--- src/rtl/dmem_port_arbiter_pkg.sv ---
// Shared types for the data-memory port arbiter: FSM state and transaction owner.
package dmem_port_arbiter_pkg;

  typedef enum logic [1:0] {
    IDLE  = 2'd0,
    WAIT  = 2'd1,
    DRAIN = 2'd2
  } arb_state_t;

  typedef enum logic {
    OWNER_A = 1'b0,
    OWNER_B = 1'b1
  } arb_owner_t;

  localparam int unsigned CNT_W = 8;

endpackage

--- src/rtl/dmem_arb_starve_ctr.sv ---
// Saturating starvation counter for port B with a limit compare.
module dmem_arb_starve_ctr
  import dmem_port_arbiter_pkg::*;
#(
  parameter int unsigned LIMIT = 8
) (
  input  logic clk,
  input  logic reset,
  input  logic inc,
  input  logic clr,
  output logic hit
);

  logic [CNT_W-1:0] cnt;

  always_ff @(posedge clk or posedge reset) begin
    if (reset)
      cnt <= '0;
    else if (clr)
      cnt <= '0;
    else if (inc && cnt != '1)
      cnt <= cnt + 1'b1;
  end

  assign hit = (cnt >= CNT_W'(LIMIT));

endmodule

--- src/rtl/dmem_port_arbiter.sv ---
// Two-port data-memory arbiter (A = MEM stage, B = debug/loader) with response timeout.
// Optional B starvation guard: define DMEM_ARB_STARVE_GUARD_EN.
module dmem_port_arbiter
  import dmem_port_arbiter_pkg::*;
#(
  parameter int unsigned TIMEOUT      = 16,
  parameter int unsigned STARVE_LIMIT = 8
) (
  input  logic        clk,
  input  logic        reset,
  input  logic        a_req,
  input  logic        a_we,
  input  logic [31:0] a_addr,
  input  logic [31:0] a_wdata,
  input  logic [3:0]  a_wstrb,
  output logic        a_gnt,
  output logic        a_rvalid,
  output logic        a_err,
  output logic [31:0] a_rdata,
  input  logic        b_req,
  input  logic        b_we,
  input  logic [31:0] b_addr,
  input  logic [31:0] b_wdata,
  input  logic [3:0]  b_wstrb,
  output logic        b_gnt,
  output logic        b_rvalid,
  output logic        b_err,
  output logic [31:0] b_rdata,
  output logic        m_req,
  output logic        m_we,
  output logic [31:0] m_addr,
  output logic [31:0] m_wdata,
  output logic [3:0]  m_wstrb,
  input  logic        m_gnt,
  input  logic        m_rvalid,
  input  logic        m_err,
  input  logic [31:0] m_rdata,
  output logic        stall_m
);

  arb_state_t       state, state_nxt;
  arb_owner_t       owner, owner_nxt;
  logic [CNT_W-1:0] tmo_cnt, tmo_cnt_nxt;
  logic             starve_hit;
  logic             b_wins;
  logic             rsp_valid, rsp_err;
  logic [31:0]      rsp_data;

`ifdef DMEM_ARB_STARVE_GUARD_EN
  logic starve_inc;
  assign starve_inc = (state == IDLE) && b_req && !b_gnt;

  dmem_arb_starve_ctr #(.LIMIT(STARVE_LIMIT)) u_starve (
    .clk   (clk),
    .reset (reset),
    .inc   (starve_inc),
    .clr   (b_gnt),
    .hit   (starve_hit)
  );
`else
  // Strict A priority; STARVE_LIMIT is never 0, so this is constant low.
  assign starve_hit = (STARVE_LIMIT == 0);
`endif

  assign b_wins = b_req && (!a_req || starve_hit);

  always_ff @(posedge clk or posedge reset) begin
    if (reset) begin
      state   <= IDLE;
      owner   <= OWNER_A;
      tmo_cnt <= '0;
    end else begin
      state   <= state_nxt;
      owner   <= owner_nxt;
      tmo_cnt <= tmo_cnt_nxt;
    end
  end

  // Outputs are gated by reset so every output reads 0 while reset is held.
  always_comb begin
    state_nxt   = state;
    owner_nxt   = owner;
    tmo_cnt_nxt = tmo_cnt;
    m_req       = 1'b0;
    m_we        = 1'b0;
    m_addr      = '0;
    m_wdata     = '0;
    m_wstrb     = '0;
    a_gnt       = 1'b0;
    b_gnt       = 1'b0;
    rsp_valid   = 1'b0;
    rsp_err     = 1'b0;
    rsp_data    = '0;
    if (!reset) begin
      case (state)
        IDLE: begin
          if (a_req || b_req) begin
            m_req = 1'b1;
            if (b_wins) begin
              m_we    = b_we;
              m_addr  = b_addr;
              m_wdata = b_wdata;
              m_wstrb = b_wstrb;
              b_gnt   = m_gnt;
            end else begin
              m_we    = a_we;
              m_addr  = a_addr;
              m_wdata = a_wdata;
              m_wstrb = a_wstrb;
              a_gnt   = m_gnt;
            end
            if (m_gnt) begin
              owner_nxt   = b_wins ? OWNER_B : OWNER_A;
              tmo_cnt_nxt = '0;
              state_nxt   = WAIT;
            end
          end
        end
        WAIT: begin
          if (m_rvalid) begin
            rsp_valid = 1'b1;
            rsp_err   = m_err;
            rsp_data  = m_rdata;
            state_nxt = IDLE;
          end else if (tmo_cnt >= CNT_W'(TIMEOUT - 1)) begin
            rsp_valid = 1'b1;
            rsp_err   = 1'b1;
            state_nxt = DRAIN;
          end else if (tmo_cnt != '1) begin
            tmo_cnt_nxt = tmo_cnt + 1'b1;
          end
        end
        DRAIN: begin
          if (m_rvalid)
            state_nxt = IDLE;
        end
        default: state_nxt = IDLE;
      endcase
    end
  end

  assign a_rvalid = rsp_valid && (owner == OWNER_A);
  assign a_err    = rsp_err   && (owner == OWNER_A);
  assign a_rdata  = (owner == OWNER_A) ? rsp_data : '0;
  assign b_rvalid = rsp_valid && (owner == OWNER_B);
  assign b_err    = rsp_err   && (owner == OWNER_B);
  assign b_rdata  = (owner == OWNER_B) ? rsp_data : '0;

  assign stall_m = !reset &&
                   ((a_req && !a_gnt) ||
                    (state != IDLE && owner == OWNER_A && !a_rvalid));

endmodule

--- config.mk ---
export PLATFORM = ihp-sg13g2
export DESIGN_NAME = dmem_port_arbiter
export DESIGN_NICKNAME = d
export VERILOG_FILES = /design/src/rtl/dmem_port_arbiter_pkg.sv /design/src/rtl/dmem_arb_starve_ctr.sv /design/src/rtl/dmem_port_arbiter.sv
export SDC_FILE = /design/constraint.sdc
export NUM_CORES = 1
export LEC_CHECK = 0
export CORE_UTILIZATION = 25
export CTS_CLUSTER_DIAMETER = 80
export DETAILED_ROUTE_END_ITERATION = 10
export DONT_BUFFER_PORTS = 1
export GPL_ROUTABILITY_DRIVEN = 0
export PLACE_DENSITY = 0.41
export SKIP_LAST_GASP = 1
export SYNTH_ARGS = -nofsm -noshare
export SYNTH_HDL_FRONTEND = slang
export SYNTH_HIERARCHICAL = 1
export SYNTH_SLANG_ARGS = --single-unit
--- constraint.sdc ---
create_clock -name clk -period 1.2 [get_ports clk]
set_input_delay 0.24 -clock clk [delete_from_list [all_inputs] [get_ports clk]]
set_output_delay 0.24 -clock clk [all_outputs]
set_load 0.05 [all_outputs]
==> run metrics, run 1 <==
Tot Pwr=2.75 mW; WP data arrival=roughly 1.1 ns; failing checks=setup timing; clock sinks=11; XOR/XNOR Fraction of Synth Area=0; WS Path Type=flip-flop to output port; post-synthesis simple-gate area fraction=0.430; via-per-instance ratio=around 6; status=complete, but fails checks; clock root buffer=buf_4; Worst-path clk slew=roughly 0.040 ns; H-tree Lvls=1; worst-margin pin slew=0.192 ns; Max Buffers Root-to-Sink=2; area of the die=~24000 µm²; final hold vios=0; Crit path top cell by count=buf_8; vias in the first global route=about 2700; register bit total from synthesis=11; minimum clock period=between 1 and 1.5 ns; site row count=30; final core utilization=0.480; Max VDD drop=between 8 and 9 mV; post-synthesis mux area share=0; Antenna Diode Count=0; WL final=between 15000 and 20000 µm; prevailing post-synth register cell=dfrbpq_1; worst-skew pair later-pin latency=0.17 ns; pwr dens=around 430 nW/µm²; Pre-antenna DRT Iters=4; DRC Markers=0; FF-to-FF Start=state[1]; WP buf/inv=3; first-pass GRT wire length=around 22000 µm; Layout area overhead=82.7%; Max Cap Viol=0; worst rel slew slack=0.923; DP Worst Slack=-0.0620 ns; share of cells above drive strength 1=0.629; Cell Area, Synth=3500 µm²; crit path max fanout=8; drt initial violations=roughly 160; skew final=between 0.0007 and 0.0008 ns; crit-path leading delay family=simple AND/OR/NAND/NOR gates; Antenna Nets Post-Route=0; CP Launch Type=flip-flop; largest net degree at the start of global routing=a little under 80; leakage=about 520 nW; Hold Path Class=input pin to flip-flop; RSZ-0062 raised after global routing=true; Die Wd=153 µm; warnings from Yosys=3; total global-route track usage=0.0844; WL per Instance=around 37 µm; CP peak stage delay=approximately 0.19 ns; nets@finish=between 600 and 700; Top Ports=between 300 and 400; crit path launch=state[1]; Worst Path Required=about 0.96 ns; syn nets=about 490; via count=roughly 2600; syn_area_per_cell=approximately 11 µm²; dpl hpwl=14200 µm; grt total ovfl=0; Crit-path slowest cell=dfrbpq_2; Crit. End Element=output port; Core Area=roughly 13000 µm²; initial antenna violation count=0; critical-path cell list=nor2_2 > and2_2 > and3_2 > buf_8 > buf_16 > and2_1 > buf_8; sequential-to-total area share from yosys stat=0.154; Synth Instances=around 310; crit share post-route=1.10; CTS buffer count=3; main combinational cell family by area after synthesis=simple AND/OR/NAND/NOR gates; Tap Count=0; initial cell density of the core=0.262; Final setup viols=around 140; Compound-Gate Fraction of Synth Area=0.251; max-fanout violation count=0; final worst setup slack=-0.122 ns; fmax=between 0.7 and 0.8 GHz; CTS tree=built; Synth cell types=28; die height=153 µm; Final Slew Violations=0; hold_sp=m_rvalid; # port buffers=0
-- power by group --
part | switching [mW] | internal (mW)
combinational | 1.07 | 0.894
clock | 0.0782 | 0.0943
sequential | 0.0302 | 0.582
total | 1.18 | 1.57
-- cells by family (layout without fill, tap and decap cells) --
| group | after synthesis | count (layout) |
|---|---|---|
| compound gates | 82 | 82 |
| buf+inv | 41 | 164 |
| flops | 11 | 11 |
| simple gates | 177 | 177 |
-- layout by cell type, fill, tap and decap left out, types with 2 or more instances in the layout --
master,synthesis,routed
buf_8,3,102
nor2_2,2,76
a22oi_1,69,69
and2_2,1,61
buf_1,22,35
buf_4,1,9
dfrbpq_1,11,8
buf_2,3,8
o21ai_1,6,6
nor2b_1,7,6
inv_1,6,6
nand3_1,5,5
and2_1,65,5
nor3_2,0,4
a21oi_1,4,4
nand4_1,3,3
buf_16,6,3
dfrbpq_2,0,3
nand2_2,0,2
or2_1,2,2
nand3b_1,2,2
a21o_1,2,2
and3_2,0,2
nor2_1,76,2
-- timing repair --
action | in CTS | in global routing
pin swaps | 52 | 28
hold buffers | 0 | 0
setup buffers | 9 | 13
resized for setup | 23 | 24
endpoints found under the setup margin | 139 | 141
-- layer usage --
layer	track usage	up-vias	wire length, µm
Metal4	0	0	497
Metal1	-	1335	-
Metal2	0.227	1204	8980
Metal3	0.123	72	6430
Metal5	0	-	0
-- final timing paths --
kind                               end  slack [ns]  cells past startpoint
hold reg to reg             tmo_cnt[4]        0.28                      1
setup / recovery           a_rdata[31]       -0.12                      7
min in group asynchronous   tmo_cnt[1]        0.39                      2
setup reg to reg                 owner        0.09                     10
hold / removal                state[1]        0.22                      2
max in group asynchronous   tmo_cnt[6]        0.55                      3
-- area by class of cell --
type                       count  area [µm²]
clock buffer                   3        43.5
clock inverter                 1        5.44
fill                         805        6940
inverter                       6        34.5
multi-input combinational    259        2810
sequential                    11         544
timing repair buffer         154        2960
-- flip-flops by register name, indices dropped and copies added, names as in the netlist --
register and count:
tmo_cnt 8, owner 1, state 2
-- stage by stage --
step	hold slack [ns]	TNS [ns]	std cells	area, µm²
2_1_floorplan	0.256	-0.315	311	3880
5_1_grt	0.226	-19.58	434	6400
3_5_place_dp	0.273	-1.78	409	5860
6_report	0.217	-10.69	434	6400
4_1_cts	0.210	-12.87	422	6120
3_3_place_gp	0.266	-1.05	409	5860
-- worst register-to-register path: stages, from the launching register on --
cell	delay, ns
dfrbpq_2	0.19
buf_2	0.10
nor3_2	0.11
nand3_1	0.13
buf_1	0.09
buf_1	0.06
buf_1	0.06
buf_1	0.06
buf_1	0.06
buf_1	0.06
a21oi_1	0.06
-- Yosys cell counts (2+ instances only) --
library cell / count / area, µm²
buf_1: 22 / 160
nand2_1: 3 / 21.8
nand4_1: 3 / 32.7
nor3_1: 4 / 36.3
nor2_1: 76 / 552
o21ai_1: 6 / 54.4
buf_8: 3 / 70.8
nor2b_1: 7 / 63.5
nand3b_1: 2 / 25.4
a22oi_1: 69 / 749
buf_16: 6 / 272
buf_2: 3 / 27.2
dfrbpq_1: 11 / 539
and2_1: 65 / 590
nor2_2: 2 / 21.8
or2_1: 2 / 18.1
a21o_1: 2 / 25.4
inv_1: 6 / 32.7
nand3_1: 5 / 45.4
and3_1: 3 / 38.1
a21oi_1: 4 / 36.3
Power figures use the tool's default switching activity.
==> run 2: changes to the inputs <==
Settings changed: ABC_CLOCK_PERIOD_IN_PS set to 1200, RECOVER_POWER set to 100.
==> run 2 against run 1 <==
Compared with the run above: the flow still finishes with violations (setup timing); global-route usage unchanged; maximum frequency about the same; core utilization about the same; clock skew increased by 0.00072 ns; critical path depth unchanged; worst setup slack got worse by 0.0011 ns; power about the same; highest routed layer unchanged.
==> run metrics, run 2 (synthesis gave the netlist of run 1 again) <==
WHS=0.216 ns (-0.000366 ns); total global-route track usage=0.0844 (unchanged); nets@finish=612 (unchanged); minimum clock period=1.32 ns (+0.00108 ns); DRC Markers=0 (unchanged); Worst Path Required=0.96 ns (about the same); Top Registers=tmo_cnt x8, state x2, owner x1; Die Wd=153 µm (unchanged); CP Launch Type=flip-flop; DR WL Metal4=454 µm (-8.7%); Final setup viols=135 (unchanged); Seq pwr share=0.222 (about the same); WP data arrival=1.08 ns (about the same); CTS buffer count=3 (unchanged); site row count=30 (unchanged); Worst-path clk slew=0.04 ns (about the same); Metal3 WL=6430 µm (+0.11%); Final Slew Violations=0 (unchanged); share of cells above drive strength 1=0.627 (-0.00230); final hold vios=0 (unchanged); fmax=0.756 GHz (about the same); Antenna Diode Count=0 (unchanged); worst rel slew slack=0.923 (about the same); clock root buffer=buf_4; worst reg-to-reg path cell count=10 (unchanged); Biggest register=tmo_cnt; area of the die=23500 µm² (unchanged); initial cell density of the core=0.262 (unchanged); crit share post-route=1.10 (about the same); first-pass GRT wire length=22200 µm (unchanged); layout filler cell count=805 (unchanged); worst-margin pin slew=0.193 ns (+0.000410 ns); Hold Path Class=input pin to flip-flop; dpl cell area=5860 µm² (unchanged); Internal=1.57 mW (about the same); grt total ovfl=0 (unchanged); via count=2606 (-0.19%); worst-skew pair later-pin latency=0.17 ns (about the same); Switch Pwr=1.18 mW (about the same); # port buffers=0 (unchanged); status=complete, but fails checks; pwr dens=431 nW/µm² (about the same); crit path max fanout=8 (unchanged); hold buffers post-CTS=0 (unchanged); dpl hpwl=14200 µm (unchanged); FF+latch area=544 µm² (unchanged); Hold Path Depth=2 (unchanged); die height=153 µm (unchanged); Layout area overhead=82.7% (about the same); failing checks=setup timing; WS Path Type=flip-flop to output port; max-fanout violation count=0 (unchanged); Largest register FFs=8 (unchanged); Max VDD drop=8.33 mV (about the same); final worst setup slack=-0.123 ns (-0.00108 ns); drt initial violations=161 (unchanged); clock share of power=0.063 (about the same); via-per-instance ratio=6.00 (-0.19%); post-route cell area=6390 µm² (about the same); initial antenna violation count=0 (unchanged); final core utilization=0.479 (about the same); commonest non-fill, non-tap cell in the layout=buf_8; WL final=15900 µm (unchanged); Tap Count=0 (unchanged); Max Cap Viol=0 (unchanged); Core Area=13300 µm² (unchanged); Antenna Nets Post-Route=0 (unchanged); largest net degree at the start of global routing=77 (unchanged); Metal2 Wirelength=9020 µm (+0.39%); Max Buffers Root-to-Sink=2 (unchanged); Top Ports=318 (unchanged); H-tree Lvls=1 (unchanged); most frequent cells in the layout=buf_8, nor2_2, a22oi_1; CTS tree=built; clock sinks=11 (unchanged); vias in the first global route=2661 (unchanged); Switching Fraction=0.430 (about the same); leakage=520 nW (about the same); Crit. End Element=output port; WL per Instance=36.6 µm (unchanged); Top Layer Used=Metal4; RSZ-0062 raised after global routing=true; Comb power frac=0.715 (about the same); area of the multi-input gates=2810 µm² (unchanged); Pre-antenna DRT Iters=4 (unchanged); skew final=0.00144 ns (+0.000721 ns)
==> run 2: worst paths after layout <==
path                            start          end  slack (ns)
min reg2reg                tmo_cnt[4]   tmo_cnt[4]        0.28
max reg2reg                  state[1]        owner        0.09
min in group asynchronous       reset   tmo_cnt[3]        0.41
max in group asynchronous       reset   tmo_cnt[6]        0.53
max                          state[1]  a_rdata[31]       -0.12
min                          m_rvalid     state[1]        0.22
==> run 2: layout make-up <==
class	instances	share of cell area
clock buffer	3	0.00681
multi-input combinational	259	0.440
inverter	6	0.00511
clock inverter	1	0.000851
timing repair buffer	154	0.462
sequential	11	0.0851
==> run 2: per-layer routing <==
layer,track usage,vias to the layer above
Metal1,-,1335
Metal2,0.227,1206
Metal3,0.123,65
Metal4,0,0
Metal5,0,-
==> run 2: power by group through the flow <==
stage                     combinational (mW)  sequential, mW  clock, mW
final                                   1.97           0.612      0.173
after global routing                    2.06           0.618      0.193
after CTS                               1.86           0.610      0.179
after detailed placement                1.81           0.614          0
after global placement                  1.79           0.612          0
after floorplan                         1.11           0.610          0
==> run 2: stage by stage <==
step           setup TNS [ns]  worst slack, ns  power [mW]  instances
2_1_floorplan          -0.315           -0.158        1.72        311
3_3_place_gp            -1.05          -0.0481        2.41        409
3_5_place_dp            -1.78          -0.0620        2.42        409
4_1_cts                -12.87           -0.134        2.65        422
5_1_grt                -19.58           -0.199        2.88        434
6_report               -10.35           -0.123        2.75        434
==> run 2: worst max-delay path, stage by stage, from the launching register on <==
cell      delay (ns)
dfrbpq_2        0.19
nor2_2          0.05
and2_2          0.12
and3_2          0.19
buf_8           0.10
buf_16          0.07
and2_1          0.10
buf_8           0.09
==> run 2: what timing repair did <==
item                                   CTS  global route
endpoints found under the hold margin    0             0
setup endpoints to repair              139           141
pin swaps                               52            28
setup buffers                            9            13
resized for setup                       23            24
==> run 3: changes to the inputs <==
Settings changed: ABC_CLOCK_PERIOD_IN_PS 1200 to 1100, CORE_UTILIZATION 25 to 50, PLACE_DENSITY 0.41 to 0.71.
Clock period 1.2 ns to 1.1 ns, I/O delays scaled along.
==> run 3 against run 2 <==
Compared with the run above: the flow now stops in 4_1_cts; area after synthesis stayed put; synthesized cell count is the same.
==> run metrics, run 3 <==
status=stopped before the end; Top Ports=318 (unchanged); Synth Instances=311 (unchanged); DP Worst Slack=-0.192 ns (-0.130 ns); Die Wd=119 µm (-23%); CTS buffer count=3 (unchanged); Fail Step=4_1_cts; syn_area_per_cell=11.3 µm² (unchanged); site row count=21 (-30%); H-tree Lvls=1 (unchanged); top post-synthesis cells by area=a22oi_1, and2_1, nor2_1; post-CTS sizing=60 (+160%); die height=119 µm (-23%); clock root buffer=buf_4; Post-synth top cells=nor2_1, a22oi_1, and2_1; register bit total from synthesis=11 (unchanged); most frequent cell after synthesis=nor2_1; hold buffers post-CTS=0 (unchanged); prevailing post-synth register cell=dfrbpq_1; top-area cell type share of the netlist area=0.214 (unchanged); Max Buffers Root-to-Sink=2 (unchanged); dpl hpwl=16400 µm (+15%); largest area contributor in the netlist=a22oi_1; sequential-to-total area share from yosys stat=0.154 (unchanged); Post-CTS Setup Repair Bufs=34 (+25); warnings from Yosys=3 (unchanged); initial cell density of the core=0.531 (+0.269); Cell Area, Synth=3500 µm² (unchanged); Synth cell types=28 (unchanged); syn nets=488 (unchanged); First Err=[ERROR DPL-0038] Utilization greater than 100%, impossible to legalize; clock sinks=11 (unchanged); # port buffers=0 (unchanged)
run 3: cell counts after synthesis:
Identical to the previous run, type by type.
run 3: logic make-up after synthesis:
logic type / Yosys count / synth area share
and+or+nand+nor: 177 / 0.430
buffers and inverters: 41 / 0.165
AOI/OAI and AO/OA: 82 / 0.251
DFF: 11 / 0.154
run 3: per-stage QoR:
| stage | instances | cell area [µm²] | hold WS (ns) | setup TNS [ns] |
|---|---|---|---|---|
| floorplan | 311 | 3920 | 0.256 | -3.76 |
| global placement | 403 | 5960 | 0.263 | -6.73 |
| detailed placement | 403 | 5960 | 0.267 | -11.25 |
==> run 4: changes to the inputs <==
Settings changed: ABC_CLOCK_PERIOD_IN_PS 1100 to 1400, CORE_UTILIZATION 50 to 35, CTS_CLUSTER_DIAMETER 80 to unset, PLACE_DENSITY 0.71 to unset, PLACE_DENSITY_LB_ADDON set to 0.15.
Clock period 1.1 ns to 1.4 ns, I/O delays scaled along.
==> run 4 against run 3 <==
Compared with the run above: the flow now finishes, with violations (setup timing).
==> run metrics, run 4 (synthesis gave the netlist of run 1 again) <==
initial antenna violation count=0; setup TNS=-0.165 ns; Worst Path Required=~1.1 ns; crit path max fanout=7; critical-path cell list=nor2_2 > and2_2 > and3_2 > buf_2 > and2_1; CP Launch Type=flip-flop; critical path depth=5; # port buffers=0 (unchanged); final hold vios=0; failing checks=setup timing; worst-margin pin slew=roughly 0.3 ns; Pre-antenna DRT Iters=4; crit-path leading delay family=simple AND/OR/NAND/NOR gates; CP peak stage delay=between 0.2 and 0.25 ns; site row count=26 (+24%); final worst setup slack=-0.0269 ns; skew final=0.00161 ns; DRC Markers=0; DP Worst Slack=-0.194 ns (-0.00241 ns); Max Buffers Root-to-Sink=2 (unchanged); WP data arrival=between 1 and 1.5 ns; Crit-path slowest cell=and2_1; H-tree Lvls=1 (unchanged); RSZ-0062 raised after global routing=true; Tap Count=0; Die Wd=135 µm (+14%); DR WL Metal4=roughly 190 µm; clock root buffer=buf_4; Max Cap Viol=0; drt initial violations=179; layout filler cell count=462; max-fanout violation count=0; first-pass GRT wire length=between 20000 and 25000 µm; CTS buffer count=3 (unchanged); share of cells above drive strength 1=0.442; Crit. End Element=output port; commonest non-fill, non-tap cell in the layout=buf_8; CTS tree=built; pwr dens=approximately 320 nW/µm²; dpl hpwl=15500 µm (-5.6%); minimum clock period=between 1 and 1.5 ns; worst-skew pair later-pin latency=approximately 0.17 ns; via-per-instance ratio=about 6.0; initial cell density of the core=0.358 (-0.173); via count=2800; Worst-path clk slew=around 0.040 ns; Metal2 Wirelength=around 9400 µm; Top Layer Used=Metal4; Hold Path Class=input pin to flip-flop; crit share post-route=1.02; WL final=17400 µm; largest net degree at the start of global routing=77; Layout area overhead=98.2%; area of the die=around 18000 µm²; Antenna Diode Count=0; Largest register FFs=8; Biggest register=tmo_cnt; die height=135 µm (+14%); status=complete, but fails checks; Antenna Nets Post-Route=0; WHS=approximately 0.25 ns; nets@finish=approximately 640; Top Ports=318 (unchanged); grt total ovfl=0; leakage=approximately 290 nW; WS Path Type=flip-flop to output port; total global-route track usage=0.120; hold buffers post-CTS=0 (unchanged); Hold Path Depth=2; worst reg-to-reg path cell count=5; Final Slew Violations=0; most frequent cells in the layout=buf_8, a22oi_1, and2_1; Top Registers=tmo_cnt x8, state x2, owner x1; WL per Instance=approximately 37 µm; WP buf/inv=1; Max VDD drop=3.87 mV; Final setup viols=16; fmax=between 0.7 and 0.8 GHz; vias in the first global route=approximately 2800; clock sinks=11 (unchanged); worst rel slew slack=0.881; Core Area=9770 µm²; Metal3 WL=between 7000 and 8000 µm
-- run 4: layout make-up --
cell class	instances	area [µm²]	share of cell area
Multi-Input combinational cell	259	2480	0.357
Timing Repair Buffer	186	3840	0.553
Clock buffer	3	43.5	0.00628
Sequential cell	11	543	0.0782
Inverter	6	32.7	0.00471
Clock inverter	1	5.44	0.000785
-- run 4: per-layer routing --
metal | vias up | GRT usage
Metal1 | 1396 | -
Metal4 | 0 | 0
Metal2 | 1358 | 0.304
Metal5 | - | 0
Metal3 | 46 | 0.190
-- run 4: final timing paths --
check	start	endpoint	slack [ns]
max reg2reg	state[0]	state[0]	0.34
max in group asynchronous	reset	tmo_cnt[7]	0.70
min in group asynchronous	reset	tmo_cnt[0]	0.41
min	m_rvalid	state[1]	0.25
max	state[1]	a_rdata[29]	-0.03
min reg2reg	tmo_cnt[6]	tmo_cnt[6]	0.28
-- run 4: through the flow --
| stage | util | cell area, µm² | instances | power, mW |
|---|---|---|---|---|
| 3_3_place_gp | 0.676 | 6600 | 456 | 2.00 |
| 6_report | 0.711 | 6940 | 466 | 2.25 |
| 4_1_cts | 0.694 | 6780 | 464 | 2.20 |
| 5_1_grt | 0.711 | 6940 | 466 | 2.34 |
| 2_1_floorplan | - | 3500 | 311 | 1.37 |
| 3_5_place_dp | 0.677 | 6610 | 457 | 2.02 |
-- run 4: where the power goes --
group	internal (mW)	switching, mW
registers	0.497	0.0376
clock network	0.0809	0.0675
logic	0.705	0.864
total	1.28	0.969
-- run 4: repair_timing --
action,in CTS,in global routing
resized for setup,27,49
pin swaps,4,37
endpoints found under the setup margin,130,125
setup buffers,3,2
endpoints found under the hold margin,0,0
